[config.mk]
export PLATFORM = ihp-sg13g2
export DESIGN_NAME = countdown_ctrl
export DESIGN_NICKNAME = d
export VERILOG_FILES = /design/src/rtl/countdown_ctrl.sv
export SDC_FILE = /design/constraint.sdc
export NUM_CORES = 1
export LEC_CHECK = 0
export BUFFER_PORTS_ARGS = -buffer_cell sg13g2_buf_2
export CAP_MARGIN = 0
export CORE_MARGIN = 25
export CORE_UTILIZATION = 32
export CTS_BUF_LIST = sg13g2_buf_4 sg13g2_buf_8
export DETAILED_ROUTE_END_ITERATION = 10
export SLEW_MARGIN = 20
export SYNTH_ARGS = -nofsm -noshare
export SYNTH_HDL_FRONTEND = slang
export SYNTH_SLANG_ARGS = --single-unit
[constraint.sdc]
create_clock -name in_clk -period 1.5 [get_ports in_clk]
set_input_delay 0.225 -clock in_clk [delete_from_list [all_inputs] [get_ports in_clk]]
set_output_delay 0.225 -clock in_clk [all_outputs]
set_load 0.02 [all_outputs]
[src/rtl/countdown_ctrl.sv]
// countdown_ctrl
//   Start/pause/clear countdown controller driven by a divide-by-DIV
//   prescaler. The prescaler only advances while the countdown is running
//   and pause is low. Each prescaler wrap is one tick, and each tick
//   decrements count. When count expires, done pulses for one cycle.
//
//   Parameters:
//     DIV  in_clk cycles per tick (>= 2)
//     CW   countdown width
//
//   Ports:
//     in_clk    system clock (rising edge)
//     rst_n     asynchronous active-low reset
//     start     one-cycle request: load load_val and run
//     pause     level: hold the countdown while high
//     clear     one-cycle request: abort to IDLE
//     load_val  countdown start value, sampled on an accepted start
//     count     remaining ticks
//     tick_out  one-cycle pulse for each tick taken
//     done      one-cycle pulse on expiry
//     state     IDLE=00 RUN=01 PAUSE=10 DONE=11
//     busy      high in RUN or PAUSE
//
//   Build option:
//     COUNTDOWN_AUTORELOAD_EN  On expiry, reload from the live load_val
//                              and keep running. If load_val is 0, go to
//                              DONE instead.

module countdown_ctrl #(
    parameter int DIV = 40000000,
    parameter int CW  = 8
) (
    input  logic          in_clk,
    input  logic          rst_n,
    input  logic          start,
    input  logic          pause,
    input  logic          clear,
    input  logic [CW-1:0] load_val,
    output logic [CW-1:0] count,
    output logic          tick_out,
    output logic          done,
    output logic [1:0]    state,
    output logic          busy
);

    localparam int PW = (DIV > 1) ? $clog2(DIV) : 1;

    typedef enum logic [1:0] {
        IDLE  = 2'b00,
        RUN   = 2'b01,
        PAUSE = 2'b10,
        DONE  = 2'b11
    } state_t;

    state_t        state_q, state_d;
    logic [CW-1:0] count_q, count_d;
    logic [PW-1:0] presc_q, presc_d;
    logic          tick_q, tick_d;
    logic          done_q, done_d;
    logic          busy_q;
    logic          advance;

    always_ff @(posedge in_clk or negedge rst_n) begin
        if (!rst_n) begin
            state_q <= IDLE;
            count_q <= '0;
            presc_q <= '0;
            tick_q  <= 1'b0;
            done_q  <= 1'b0;
            busy_q  <= 1'b0;
        end else begin
            state_q <= state_d;
            count_q <= count_d;
            presc_q <= presc_d;
            tick_q  <= tick_d;
            done_q  <= done_d;
            busy_q  <= (state_d == RUN) || (state_d == PAUSE);
        end
    end

    always_comb begin
        state_d = state_q;
        count_d = count_q;
        presc_d = presc_q;
        tick_d  = 1'b0;
        done_d  = 1'b0;
        advance = 1'b0;

        if (clear) begin
            state_d = IDLE;
            count_d = '0;
            presc_d = '0;
        end else if (start) begin
            presc_d = '0;
            if (load_val != '0) begin
                state_d = RUN;
                count_d = load_val;
            end else begin
                state_d = DONE;
                count_d = '0;
                done_d  = 1'b1;
            end
        end else begin
            case (state_q)
                RUN: begin
                    if (pause) state_d = PAUSE;
                    else       advance = 1'b1;
                end
                // The cycle that leaves PAUSE already advances the prescaler.
                // This way each paused cycle costs exactly one cycle of delay.
                PAUSE: begin
                    if (!pause) begin
                        state_d = RUN;
                        advance = 1'b1;
                    end
                end
                default: count_d = '0;    // IDLE and DONE hold count at zero
            endcase
        end

        if (advance) begin
            if (presc_q == PW'(DIV - 1)) begin
                presc_d = '0;
                tick_d  = 1'b1;
                // A count of 0 cannot occur in RUN. It is treated as expiry
                // anyway, so count never wraps below zero.
                if (count_q <= CW'(1)) begin
                    done_d = 1'b1;
`ifdef COUNTDOWN_AUTORELOAD_EN
                    if (load_val != '0) begin
                        count_d = load_val;
                    end else begin
                        count_d = '0;
                        state_d = DONE;
                    end
`else
                    count_d = '0;
                    state_d = DONE;
`endif
                end else begin
                    count_d = count_q - 1'b1;
                end
            end else begin
                presc_d = presc_q + 1'b1;
            end
        end
    end

    assign count    = count_q;
    assign tick_out = tick_q;
    assign done     = done_q;
    assign state    = state_q;
    assign busy     = busy_q;

endmodule

[ihp-sg13g2_excerpts/config.mk]
# From ihp-sg13g2/config.mk (excerpt)
# A value set with ?= is a default, which the design's own settings replace.
export DONT_USE_CELLS += \
sg13g2_lgcp_1 \
sg13g2_sighold \
sg13g2_slgcp_1 \
sg13g2_dfrbp_2
export CORE_MARGIN ?= 17.5
export PLACE_DENSITY ?= 0.65
export MIN_ROUTING_LAYER    ?= Metal2
export MAX_ROUTING_LAYER    ?= Metal5
[ihp-sg13g2_excerpts/tech.lef]
# From ihp-sg13g2/lef/sg13g2_tech.lef (excerpt)
LAYER Metal1
  TYPE ROUTING ;
  DIRECTION HORIZONTAL ;
  PITCH 0.42 ;
  WIDTH 0.16 ;
END Metal1
LAYER Metal2
  TYPE ROUTING ;
  DIRECTION VERTICAL ;
  PITCH 0.48 ;
  WIDTH 0.20 ;
END Metal2
LAYER Metal3
  TYPE ROUTING ;
  DIRECTION HORIZONTAL ;
  PITCH 0.42 ;
  WIDTH 0.20 ;
END Metal3
LAYER Metal4
  TYPE ROUTING ;
  DIRECTION VERTICAL ;
  PITCH 0.48 ;
  WIDTH 0.20 ;
END Metal4
LAYER Metal5
  TYPE ROUTING ;
  DIRECTION HORIZONTAL ;
  PITCH 0.42 ;
  WIDTH 0.20 ;
END Metal5
# From ihp-sg13g2/lef/sg13g2_stdcell.lef (excerpt)
SITE CoreSite
  CLASS CORE ;
  SIZE 0.48 BY 3.78 ;
END CoreSite
[ihp-sg13g2_excerpts/setRC.tcl]
# From ihp-sg13g2/setRC.tcl (excerpt)
# Resistance in kohm and capacitance in pF, per um of wire. Final timing uses extracted values instead.
set_layer_rc -layer Metal2 -resistance 2.53519E-03 -capacitance 1.69121E-04
set_layer_rc -layer Metal3 -resistance 1.54329E-03 -capacitance 1.82832E-04
set_layer_rc -layer Metal4 -resistance 6.31424E-04 -capacitance 1.66454E-04
set_layer_rc -layer Metal5 -resistance 6.84051E-04 -capacitance 8.57431E-05
set_wire_rc -signal -resistance 2.07259E-03 -capacitance 1.73072E-04
set_wire_rc -clock -resistance 2.48603E-03 -capacitance 1.44812E-04
[ihp-sg13g2_excerpts/cells.lib]
/* Excerpt of the cell library that the flow read, with its values unchanged. It holds, for a
   selection of cell families, the type with the most total area after synthesis of run 1. Some
   cells of the worst setup path after synthesis of run 1 are included. Delay tables are given for
   some arcs of that path, cut to the rows and columns near its slews and loads. Where several
   tables fit an arc's edges, the slowest sets its delay; tables that set no delay on this path are
   left out. Everything else is left out. */
/* ihp-sg13g2/lib/sg13g2_stdcell_typ_1p20V_25C.lib */
library (sg13g2_stdcell_typ_1p20V_25C) {
  delay_model : table_lookup;
  capacitive_load_unit (1,pf);
  leakage_power_unit : "1pW";
  time_unit : "1ns";
  voltage_unit : "1V";
  nom_temperature : 25;
  nom_voltage : 1.2;
  operating_conditions (sg13g2_stdcell_typ_1p20V_25C) {
    process : 1;
    temperature : 25;
    voltage : 1.2;
  }
  lu_table_template (TIMING_DELAY_7x7ds1) {
    variable_1 : input_net_transition;
    variable_2 : total_output_net_capacitance;
  }
  cell (sg13g2_a21o_1) {
    area : 12.7008;
    pin (X) {
      direction : "output";
      function : "((A1*A2)+B1)";
      timing () {
        related_pin : "B1";
        timing_sense : positive_unate;
        timing_type : combinational;
        when : "(A1 * !A2)";
        cell_rise (TIMING_DELAY_7x7ds1) {
          index_1 ("0.0186, 0.0966, 0.174");
          index_2 ("0.001, 0.0234, 0.039");
          values ( \
            "0.0528939, 0.119182, 0.162454", \
            "0.0869486, 0.154797, 0.198204", \
            "0.1082, 0.178382, 0.221807" \
          );
        }
      }
    }
    pin (A1) {
      direction : "input";
      capacitance : 0.00271758;
    }
    pin (A2) {
      direction : "input";
      capacitance : 0.00280734;
    }
    pin (B1) {
      direction : "input";
      capacitance : 0.00263163;
    }
  }
  cell (sg13g2_and2_1) {
    area : 9.072;
    pin (X) {
      direction : "output";
      function : "(A*B)";
      timing () {
        related_pin : "B";
        timing_sense : positive_unate;
        timing_type : combinational;
        cell_rise (TIMING_DELAY_7x7ds1) {
          index_1 ("0.174, 0.3294");
          index_2 ("0.001, 0.0234");
          values ( \
            "0.12286, 0.19369", \
            "0.153264, 0.226618" \
          );
        }
      }
    }
    pin (A) {
      direction : "input";
      capacitance : 0.00254256;
    }
    pin (B) {
      direction : "input";
      capacitance : 0.00253612;
    }
  }
  cell (sg13g2_buf_4) {
    area : 14.5152;
    pin (X) {
      direction : "output";
      function : "A";
      timing () {
        related_pin : "A";
        timing_sense : positive_unate;
        timing_type : combinational;
        cell_fall (TIMING_DELAY_7x7ds1) {
          index_1 ("0.0186, 0.0966, 0.174");
          index_2 ("0.001, 0.0936");
          values ( \
            "0.0624446, 0.126646", \
            "0.0998451, 0.165055", \
            "0.124525, 0.191821" \
          );
        }
      }
    }
    pin (A) {
      direction : "input";
      capacitance : 0.00370215;
    }
  }
  cell (sg13g2_dfrbpq_1) {
    area : 48.9888;
    cell_leakage_power : 510.516;
    pin (Q) {
      direction : "output";
      function : "IQ";
    }
    pin (CLK) {
      direction : "input";
      capacitance : 0.00276968;
    }
    pin (D) {
      direction : "input";
      capacitance : 0.00141962;
    }
    pin (RESET_B) {
      direction : "input";
      capacitance : 0.00508666;
    }
    ff (IQ,IQN) {
      clear : "RESET_B'";
      clocked_on : "CLK";
      next_state : "D";
    }
  }
  cell (sg13g2_nand2_1) {
    area : 7.2576;
    cell_leakage_power : 81.2456;
    pin (Y) {
      direction : "output";
      function : "!(A*B)";
    }
    pin (A) {
      direction : "input";
      capacitance : 0.00288593;
    }
    pin (B) {
      direction : "input";
      capacitance : 0.00297812;
    }
  }
  cell (sg13g2_nand2b_1) {
    area : 9.072;
    pin (Y) {
      direction : "output";
      function : "!(!A_N*B)";
      timing () {
        related_pin : "A_N";
        timing_sense : positive_unate;
        timing_type : combinational;
        cell_fall (TIMING_DELAY_7x7ds1) {
          index_1 ("0.0186, 0.0966");
          index_2 ("0.001, 0.0234");
          values ( \
            "0.0626503, 0.158686", \
            "0.0948581, 0.191487" \
          );
        }
      }
    }
    pin (A_N) {
      direction : "input";
      capacitance : 0.00224218;
    }
    pin (B) {
      direction : "input";
      capacitance : 0.00302537;
    }
  }
  cell (sg13g2_nor2_1) {
    area : 7.2576;
    cell_leakage_power : 82.9235;
    pin (Y) {
      direction : "output";
      function : "!(A+B)";
    }
    pin (A) {
      direction : "input";
      capacitance : 0.00304068;
    }
    pin (B) {
      direction : "input";
      capacitance : 0.00291906;
    }
  }
  cell (sg13g2_nor4_1) {
    area : 10.8864;
    pin (Y) {
      direction : "output";
      function : "!(A+B+C+D)";
      timing () {
        related_pin : "C";
        timing_sense : negative_unate;
        timing_type : combinational;
        cell_rise (TIMING_DELAY_7x7ds1) {
          index_1 ("0.0186, 0.0966, 0.174");
          index_2 ("0.001, 0.0234");
          values ( \
            "0.0976314, 0.364548", \
            "0.121566, 0.390387", \
            "0.138547, 0.414868" \
          );
        }
      }
    }
    pin (A) {
      direction : "input";
      capacitance : 0.00298675;
    }
    pin (B) {
      direction : "input";
      capacitance : 0.003003;
    }
    pin (C) {
      direction : "input";
      capacitance : 0.00297233;
    }
    pin (D) {
      direction : "input";
      capacitance : 0.00283259;
    }
  }
  cell (sg13g2_o21ai_1) {
    area : 9.072;
    cell_leakage_power : 126.64;
    pin (Y) {
      direction : "output";
      function : "!((A1+A2)*B1)";
    }
    pin (A1) {
      direction : "input";
      capacitance : 0.00337155;
    }
    pin (A2) {
      direction : "input";
      capacitance : 0.0033406;
    }
    pin (B1) {
      direction : "input";
      capacitance : 0.00320963;
    }
  }
  cell (sg13g2_xor2_1) {
    area : 14.5152;
    cell_leakage_power : 184.817;
    pin (X) {
      direction : "output";
      function : "(A^B)";
    }
    pin (A) {
      direction : "input";
      capacitance : 0.00574527;
    }
    pin (B) {
      direction : "input";
      capacitance : 0.00513561;
    }
  }
}
# The excerpt's cells in the synthesized netlist of run 1
[synth_cell_usage] cell="dfrbpq_1" count=39 area_um2=1910.6
[synth_cell_usage] cell="nor2_1" count=31 area_um2=225.0
[synth_cell_usage] cell="xor2_1" count=15 area_um2=217.7
[synth_cell_usage] cell="nand2_1" count=21 area_um2=152.4
[synth_cell_usage] cell="o21ai_1" count=14 area_um2=127.0
[synth_cell_usage] cell="a21o_1" count=9 area_um2=114.3
[synth_cell_usage] cell="nor4_1" count=6 area_um2=65.3
[synth_cell_usage] cell="and2_1" count=7 area_um2=63.5
[synth_cell_usage] cell="nand2b_1" count=7 area_um2=63.5
[synth_cell_usage] cell="buf_4" count=3 area_um2=43.5
[synth_cell_usage] cell="other types (21)" count=93 area_um2=968.6
[synth_cell_usage] cell="total" count=245 area_um2=3951.5

# Cell delays on the worst setup path before layout of run 1
# No wires, ideal clock.
[synth_path_start] path_type="reg-to-reg" launch_clock_arrival_ns=0.0000
[synth_arcs] cell="dfrbpq_1" arc="CLK to Q" edge_in_out="rise to rise" input_slew_ns=0.0000 fanout=4 output_load_pF=0.0318 arc_delay_ns=0.2356 t_out_ns=0.2356
[synth_arcs] cell="xor2_1" arc="A to X" edge_in_out="rise to rise" input_slew_ns=0.1366 fanout=7 output_load_pF=0.0204 arc_delay_ns=0.2363 t_out_ns=0.4720
[synth_arcs] cell="and2_1" arc="B to X" edge_in_out="rise to rise" input_slew_ns=0.1986 fanout=1 output_load_pF=0.0039 arc_delay_ns=0.1368 t_out_ns=0.6087
[synth_arcs] cell="buf_4" arc="A to X" edge_in_out="rise to rise" input_slew_ns=0.0342 fanout=8 output_load_pF=0.0294 arc_delay_ns=0.1025 t_out_ns=0.7112
[synth_arcs] cell="nand2b_2" arc="B to Y" edge_in_out="rise to fall" input_slew_ns=0.0466 fanout=5 output_load_pF=0.0162 arc_delay_ns=0.0713 t_out_ns=0.7825
[synth_arcs] cell="nand2b_1" arc="A_N to Y" edge_in_out="fall to fall" input_slew_ns=0.0644 fanout=1 output_load_pF=0.0036 arc_delay_ns=0.0925 t_out_ns=0.8750
[synth_arcs] cell="buf_4" arc="A to X" edge_in_out="fall to fall" input_slew_ns=0.0399 fanout=9 output_load_pF=0.0276 arc_delay_ns=0.0912 t_out_ns=0.9661
[synth_arcs] cell="nor4_1" arc="C to Y" edge_in_out="fall to rise" input_slew_ns=0.0363 fanout=1 output_load_pF=0.0027 arc_delay_ns=0.1233 t_out_ns=1.0894
[synth_arcs] cell="a21o_1" arc="B1 to X" edge_in_out="rise to rise" input_slew_ns=0.1100 fanout=1 output_load_pF=0.0014 arc_delay_ns=0.0919 t_out_ns=1.1813
[synth_capture] t_arrival_ns=1.1813 required_ns=1.3833 setup_slack_ns=0.2020

==> flow_summary.yaml, run 1 <==
status:
  outcome: "finished clean"
timing:
  skew_ns: 0.00509
  drv_fanout: 0
  final.min_clock_period_ns: 1.40
  setup_viol: 0
  fmax_mhz: 713
  worstMarginPinSlew_ns: 0.266
  rsz0062_at_grt: "no"
  fin_crit_sh: 0.935
  hold_viol_final: 0
  max_slew_margin: 0.894
  slew_violations: 0
  tns_ns: 0
routing:
  drt-pass1-iter-count: 4
  drt-total-wl_um: 7250
  wl_metal3_um: 2990
  wl_metal2_um: 4120
  post_drt_wl_per_cell_um: 25.3
  metal4WireLength_um: 143
  drcViolationCount: 0
  via_per_inst: 6.39
  vias: 1835
  drtAntennaViolNets: 0
  drt_iter0_drc: 114
logic_synthesis:
  ys_warn_count: 1
  synth_cells: 245
  syn_nets: 258
  netlist_area_mm2: 0.00395
  syn_area_per_cell_um2: 16.1
  synth.distinct_cells: 31
  yosysSeqAreaShare: 0.484
  ys_seq_elements: 39
placed_design:
  numPortBuffers: 25
  gp_congestion: 0.483
  dp_cells: 275
  dp_hpwl_um: 5740
worst_setup_path:
  crit_path_start_kind: "flop"
  critical_path_class: "flop to flop"
  worstSetupEndpoint: "presc_q[24]"
  cp.arrival_ns: 1.50
  cp_max_fo: 7
  r2r_start: "presc_q[6]"
  end_kind: "flop"
  cp-startpoint: "presc_q[6]"
  reg2reg_depth: 6
  rrSetupSlack_ns: 0.1
  required_ns: 1.60
  rr_endpoint: "presc_q[24]"
layout:
  final_nets: 301
  final_cells: 287
  multi_input_area_mm2: 0.00192
  seq_area_mm2: 0.00191
  layout-drive-gt1-share: 0.171
  insertedDiodeCount: 0
  fillers: 791
  area_delta_synth_final_pct: 10.4
floorplanning:
  start_util: 0.327
  core_area_mm2: 0.0121
  fp.dieW_um: 161
  fp-row-count: 29
  die_area_mm2: 0.0260
  nWellTaps: 0
  die_h_um: 161
  boundaryPins: 26
cts:
  cts_tree: "built"
  cts_root_buffer: "buf_4"
  numCtsBuffers: 9
  cts_max_path_buffers: 2
  clock_sinks: 39
  clkTransAtPathRegs_ns: 0.04
  insertion_delay_ns: 0.22
  htreeDepth: 3
run:
  drv_cap: 0
power:
  leakagePower_nw: 496
  internal-power_w: 0.00170
  swShare: 0.160
  power_density_mw_per_mm2: 463
  power_frac_seq: 0.709
  vdd_ir_drop_max_v: 0.00342
  p_switching_w: 0.000324
  combPwrFrac: 0.069
  clock_power_share: 0.222
global_route:
  gr-total-overflow: 0
  grt_pass1_vias: 1936
  top_usage_layer: "Metal2"
  use_metal4: 0
  antenna_found_initial: 0
  globalRoutemetal2Util: 0.105
  grt_max_degree: 9
  grt_pass1_wl_um: 11900
  track_usage: 0.0395
  grt_util_metal3: 0.0585
min_path:
  min_delay_path_depth: 2
  worstHoldPathType: "input port to flop"
[registers in the layout, summed over array words and instances (netlist names)]
| signal | flops |
|---|---|
| presc_q | 26 |
| count | 8 |
| state | 2 |
| busy | 1 |
| done | 1 |
| tick_out | 1 |
[per-stage QoR]
step | hold WS (ns) | power, W | setup WS, ns | util | area (µm²)
after global routing | 0.200 | 0.00209 | 0.00391 | 0.361 | 4360
after floorplan | 0.298 | 0.00153 | 0.202 | - | 3950
after global placement | 0.319 | 0.00159 | 0.129 | 0.347 | 4200
after CTS | 0.189 | 0.00204 | 0.0452 | 0.358 | 4330
final | 0.212 | 0.00202 | 0.0973 | 0.361 | 4360
after detailed placement | 0.323 | 0.00159 | 0.0642 | 0.347 | 4200
[worst max-delay path: stages, from the launching register on]
cell and delay, ns:
dfrbpq_1 0.22, nand4_1 0.18, or3_2 0.26, nor4_2 0.23, nand4_1 0.19, xor2_1 0.14, nor2_1 0.06
[Yosys cell counts]
cell      number  area [µm²]
nand4_1        9        98.0
nand2_1       21         152
inv_1          8        43.5
buf_1          4        29.0
xor2_1        15         218
nand2b_1       7        63.5
nand2b_2       1        14.5
nor4_2         3        65.3
and3_1         4        50.8
nor4_1         6        65.3
nor2_2         2        21.8
or3_1          3        38.1
or2_2          1        10.9
xnor2_1        5        72.6
and4_2         1        16.3
o21ai_1       14         127
nand3_1        9        81.6
nor2b_1        5        45.4
nor3_1        14         127
nand3b_1       1        12.7
buf_2          2        18.1
nor2_1        31         225
a22oi_1        7        75.9
buf_4          3        43.5
a21oi_1        7        63.5
and2_1         7        63.5
and4_1         2        29.0
mux2_1         1        18.1
dfrbpq_1      39        1910
or2_1          4        36.3
a21o_1         9         114
[per-layer routing]
metal | share of wire | up-vias
Metal1 | - | 964
Metal2 | 0.57 | 841
Metal3 | 0.41 | 30
Metal4 | 0.020 | 0
Metal5 | 0 | -
[layout by cell type, fill, tap and decap left out, drive strengths merged, types with 3 or more instances in the layout]
cell type / n
a21o: 9
a21oi: 7
a22oi: 7
and2: 7
and3: 4
and4: 3
buf: 50
dfrbpq: 39
inv: 9
nand2: 21
nand2b: 8
nand3: 9
nand4: 9
nor2: 33
nor2b: 5
nor3: 14
nor4: 9
o21ai: 14
or2: 5
or3: 3
xnor2: 5
xor2: 15
[power groups by stage]
stage	Clock [W]	Sequential [W]	Combinational, W
final	0.000448	0.00143	0.000140
after global routing	0.000501	0.00143	0.000158
after global placement	0	0.00145	0.000140
after floorplan	0	0.00146	0.0000721
after detailed placement	0	0.00145	0.000140
after CTS	0.000464	0.00143	0.000140
[cell families after synthesis]
kind of cell / Yosys count / synth area share
flops: 39 / 0.484
xor+xnor: 20 / 0.0735
mux: 1 / 0.00459
simple gates: 131 / 0.308
buf+inv: 17 / 0.0340
compound gates: 37 / 0.0964
[worst min path at each step]
stage                          start          to
after detailed placement  presc_q[4]  presc_q[4]
after global routing           clear    state[0]
after global placement    presc_q[4]  presc_q[4]
final                          clear    state[0]
after floorplan                clear    state[0]
after CTS                      clear    state[0]
[area by class of cell]
class	count	share of cell area
inverter	8	0.00998
timing repair buffer	41	0.0819
sequential	39	0.438
clock inverter	1	0.00125
multi-input combinational	189	0.439
clock buffer	9	0.0299
[repair_timing]
item	CTS	global route
hold buffers	0	0
gates resized for setup	0	2
hold endpoints to repair	0	0
setup buffers	0	2
setup endpoints to repair	0	12
(Power assumes the default switching activity.)
==> inputs of run 2 (changes only) <==
- ABC_AREA: default -> 0
- CORE_UTILIZATION: 32 -> 50
- PLACE_DENSITY: default -> 0.71
==> flow_summary.yaml, run 2 (synthesis gave the netlist of run 1 again) <==
min_path:
  worstHoldPathType: "input port to flop"
  min_delay_path_depth: 2
timing:
  skew_ns: 0.00608
  max_slew_margin: 0.893
  final.min_clock_period_ns: 1.46
  fin_crit_sh: 0.971
  drv_fanout: 0
  fin_ws_ns: 0.0435
  worstMarginPinSlew_ns: 0.268
  setup_viol: 0
  slew_violations: 0
  fmax_mhz: 687
  hold_viol_final: 0
layout:
  area_delta_synth_final_pct: 11.1
  layout_common_cells: "dfrbpq_1 (36), nor2_1 (30), buf_2 (27), nand2_1 (21), buf_1 (19)"
  insertedDiodeCount: 0
  final_nets: 306
  fin_area_mm2: 0.00439
  mostFrequentLayoutCell: "dfrbpq_1"
  layout-drive-gt1-share: 0.168
  fillers: 454
  final_cells: 292
  seq_area_mm2: 0.00192
  largest_reg_flops: 26
  fin_util: 0.572
  largest_register: "presc_q"
  multi_input_area_mm2: 0.00191
power:
  leakagePower_nw: 218
  swShare: 0.159
  internal-power_w: 0.00170
  clock_power_share: 0.221
  vdd_ir_drop_max_v: 0.00406
  power_frac_seq: 0.711
  total_power_w: 0.00202
  combPwrFrac: 0.069
  p_switching_w: 0.000321
  power_density_mw_per_mm2: 459
cts:
  clock_sinks: 39
  numCtsBuffers: 9
  cts_max_path_buffers: 2
  cts_root_buffer: "buf_4"
  cts_tree: "built"
  insertion_delay_ns: 0.23
  htreeDepth: 3
  clkTransAtPathRegs_ns: 0.04
worst_setup_path:
  critical_path.slowest_cell: "or3_2"
  required_ns: 1.59
  crit_buf_inv: 1
  cp.arrival_ns: 1.55
  critical_path_class: "flop to flop"
  worst_path_dominant_cell_family: "simple AND/OR/NAND/NOR gates"
  cp_max_fo: 7
  end_kind: "flop"
  cp.depth: 7
  slowest_delay_ns: 0.28
  reg2reg_depth: 7
  crit_chain: "nand4_1 -> or3_2 -> nor4_2 -> buf_1 -> nand3_1 -> xor2_1 -> nor2_1"
  crit_path_start_kind: "flop"
run:
  drv_cap: 0
routing:
  metal4WireLength_um: 168
  drtAntennaViolNets: 0
  vias: 1795
  via_per_inst: 6.15
  drt_iter0_drc: 165
  drt-pass1-iter-count: 4
  drt-total-wl_um: 7060
  drcViolationCount: 0
  wl_metal2_um: 3890
  post_drt_wl_per_cell_um: 24.2
  wl_metal3_um: 3000
floorplanning:
  core_area_mm2: 0.00768
  boundaryPins: 26
  fp-row-count: 23
  die_area_mm2: 0.0193
  start_util: 0.515
  fp.dieW_um: 139
  die_h_um: 139
  nWellTaps: 0
placed_design:
  dp_hpwl_um: 5550
  numPortBuffers: 25
  dp_slack_ns: 0.106
  gp_congestion: 0.484
  dp_cells: 277
  placed_area_mm2: 0.00421
global_route:
  gr-total-overflow: 0
  antenna_found_initial: 0
  grt_pass1_vias: 1817
  track_usage: 0.0509
  grt_max_degree: 9
  grt_pass1_wl_um: 11200
status:
  outcome: "finished clean"
==> run 2: final timing paths <==
check	startpoint	endpoint	slack, ns
hold reg to reg	presc_q[4]	presc_q[4]	0.33
setup / recovery	presc_q[7]	presc_q[23]	0.04
min in group asynchronous	rst_n	presc_q[5]	0.21
max in group asynchronous	rst_n	presc_q[24]	0.86
hold / removal	clear	state[0]	0.19
setup reg to reg	presc_q[7]	presc_q[23]	0.04
==> run 2: what timing repair did <==
action                     4_1_cts  5_1_grt
hold endpoints to repair         0        0
gates resized for setup          0        5
hold buffers                     0        0
setup endpoints to repair        0       11
setup buffers                    0        5
==> run 2: cell type report <==
type                       count  share of cell area
multi-input combinational    189               0.436
clock buffer                   9              0.0298
timing repair buffer          46              0.0872
clock inverter                 1             0.00124
inverter                       8             0.00992
sequential                    39               0.436
==> run 2: routing by layer <==
layer	share of wire	global-route usage	vias to the layer above
Metal1	-	-	977
Metal2	0.55	0.131	798
Metal3	0.42	0.0788	20
Metal4	0.024	0	0
Metal5	0	0	-
==> run 2: metrics by stage <==
step,hold slack (ns),setup TNS (ns)
4_1_cts,0.178,0
6_report,0.188,0
2_1_floorplan,0.298,0
3_5_place_dp,0.313,0
5_1_grt,0.184,-0.0416
3_3_place_gp,0.312,0
==> run 2: power groups by stage <==
stage	clock network, W	logic, W	registers [W]
finish	0.000445	0.000138	0.00143
global route	0.000496	0.000155	0.00143
CTS	0.000457	0.000139	0.00143
detailed placement	0	0.000139	0.00145
global placement	0	0.000138	0.00145
floorplan	0	0.0000721	0.00146
==> inputs of run 3 (changes only) <==
- SETUP_SLACK_MARGIN: default -> 0.2
==> flow_summary.yaml, run 3 (synthesis gave the netlist of run 1 again) <==
worst_setup_path:
  end_kind: "flop"
  r2r_start: "presc_q[13]"
  reg2reg_depth: 7
  cp.arrival_ns: 1.43
  required_ns: 1.61
  critical_path_class: "flop to flop"
  rrSetupSlack_ns: 0.18
  rr_endpoint: "count[3]"
  crit_path_start_kind: "flop"
  cp_max_fo: 4
routing:
  post_drt_wl_per_cell_um: 24.3
  drcViolationCount: 0
  metal4WireLength_um: 339
  drtAntennaViolNets: 0
  vias: 1968
  wl_metal2_um: 4130
  wl_metal3_um: 3150
  drt_iter0_drc: 171
  via_per_inst: 6.25
  drt-pass1-iter-count: 4
  drt-total-wl_um: 7650
  highest_layer: "Metal5"
cts:
  cts_root_buffer: "buf_4"
  cts_tree: "built"
  insertion_delay_ns: 0.23
  numCtsBuffers: 9
  cts_max_path_buffers: 2
  htreeDepth: 3
  clock_sinks: 39
  clkTransAtPathRegs_ns: 0.04
power:
  power_density_mw_per_mm2: 434
  leakagePower_nw: 207
  total_power_w: 0.00203
  vdd_ir_drop_max_v: 0.00408
run:
  drv_cap: 0
timing:
  skew_ns: 0.00653
  slew_violations: 0
  rsz0062_at_grt: "yes"
  final.min_clock_period_ns: 1.32
  fmax_mhz: 760
  fin_crit_sh: 0.878
  max_slew_margin: 0.912
  worstMarginPinSlew_ns: 0.220
  hold_viol_final: 0
  setup_viol: 0
  tns_ns: 0
  drv_fanout: 0
layout:
  layout_common_cells: "buf_1 (38), nor2_1 (28), buf_2 (28), dfrbpq_1 (27), nand2_1 (20)"
  layout-drive-gt1-share: 0.235
  final_nets: 329
  largest_reg_flops: 26
  insertedDiodeCount: 0
  fillers: 425
  final_cells: 315
  mostFrequentLayoutCell: "buf_1"
  area_delta_synth_final_pct: 18.2
  largest_register: "presc_q"
  seq_area_mm2: 0.00193
  multi_input_area_mm2: 0.00198
floorplanning:
  start_util: 0.515
  fp.dieW_um: 139
  die_h_um: 139
  fp-row-count: 23
  die_area_mm2: 0.0193
  nWellTaps: 0
  boundaryPins: 26
  core_area_mm2: 0.00768
global_route:
  grt_pass1_vias: 1870
  gr-total-overflow: 0
  grt_pass1_wl_um: 11600
  grt_max_degree: 9
  antenna_found_initial: 0
  track_usage: 0.0526
placed_design:
  numPortBuffers: 25
  dp_cells: 277
  gp_congestion: 0.484
  dp_hpwl_um: 5550
status:
  outcome: "finished clean"
min_path:
  min_to: "state[0]"
  worstHoldPathType: "input port to flop"
  min_delay_path_depth: 2
  hp-start: "clear"
-- run 3: repair_timing --
| item | 4_1_cts | 5_1_grt |
|---|---|---|
| gates cloned | 0 | 0 |
| hold buffers | 0 | 0 |
| gates resized for setup | 11 | 19 |
| setup buffers | 10 | 18 |
| endpoints found under the setup margin | 22 | 25 |
| pin swaps | 8 | 23 |
-- run 3: area by class of cell --
cell class,count,share of cell area
flip-flops and latches,39,0.414
clock buffers,9,0.0280
clock inverters,1,0.00117
multi-input cells,189,0.423
repair buffers,69,0.125
inverters,8,0.00932
-- run 3: worst max path at each step --
stage / startpoint / end / slack (ns) / cells past startpoint
2_1_floorplan: state[1] / presc_q[11] / 0.20 / 8
3_3_place_gp: presc_q[6] / count[0] / 0.12 / 6
3_5_place_dp: presc_q[6] / presc_q[25] / 0.11 / 6
4_1_cts: presc_q[14] / presc_q[25] / 0.19 / 6
5_1_grt: presc_q[5] / busy / 0.12 / 8
6_report: presc_q[13] / count[3] / 0.18 / 7
-- run 3: worst max-delay path, stage by stage (launching register included) --
cell and delay [ns]:
dfrbpq_1 0.23, nor4_2 0.17, and3_2 0.19, nand4_1 0.13, buf_4 0.13, or2_1 0.14, o21ai_1 0.12, a21o_1 0.09
-- run 3: metrics by stage --
step                cell area (µm²)  setup slack (ns)  hold WS, ns   util
global placement               4210             0.119        0.312  0.548
CTS                            4460             0.193        0.178  0.581
floorplan                      3950             0.202        0.298      -
finish                         4670             0.183        0.193  0.608
global route                   4670             0.121        0.190  0.608
detailed placement             4210             0.106        0.313  0.548
-- run 3: report_power, final --
part | switching (W) | internal, W
clock | 0.000225 | 0.000222
combinational | 0.0000902 | 0.0000572
sequential | 0.0000108 | 0.00142
total | 0.000326 | 0.00170
-- run 3: routing by layer --
metal	up-vias	global-route usage
Metal1	1023	-
Metal2	892	0.137
Metal3	51	0.0797
Metal5	-	0
Metal4	2	0
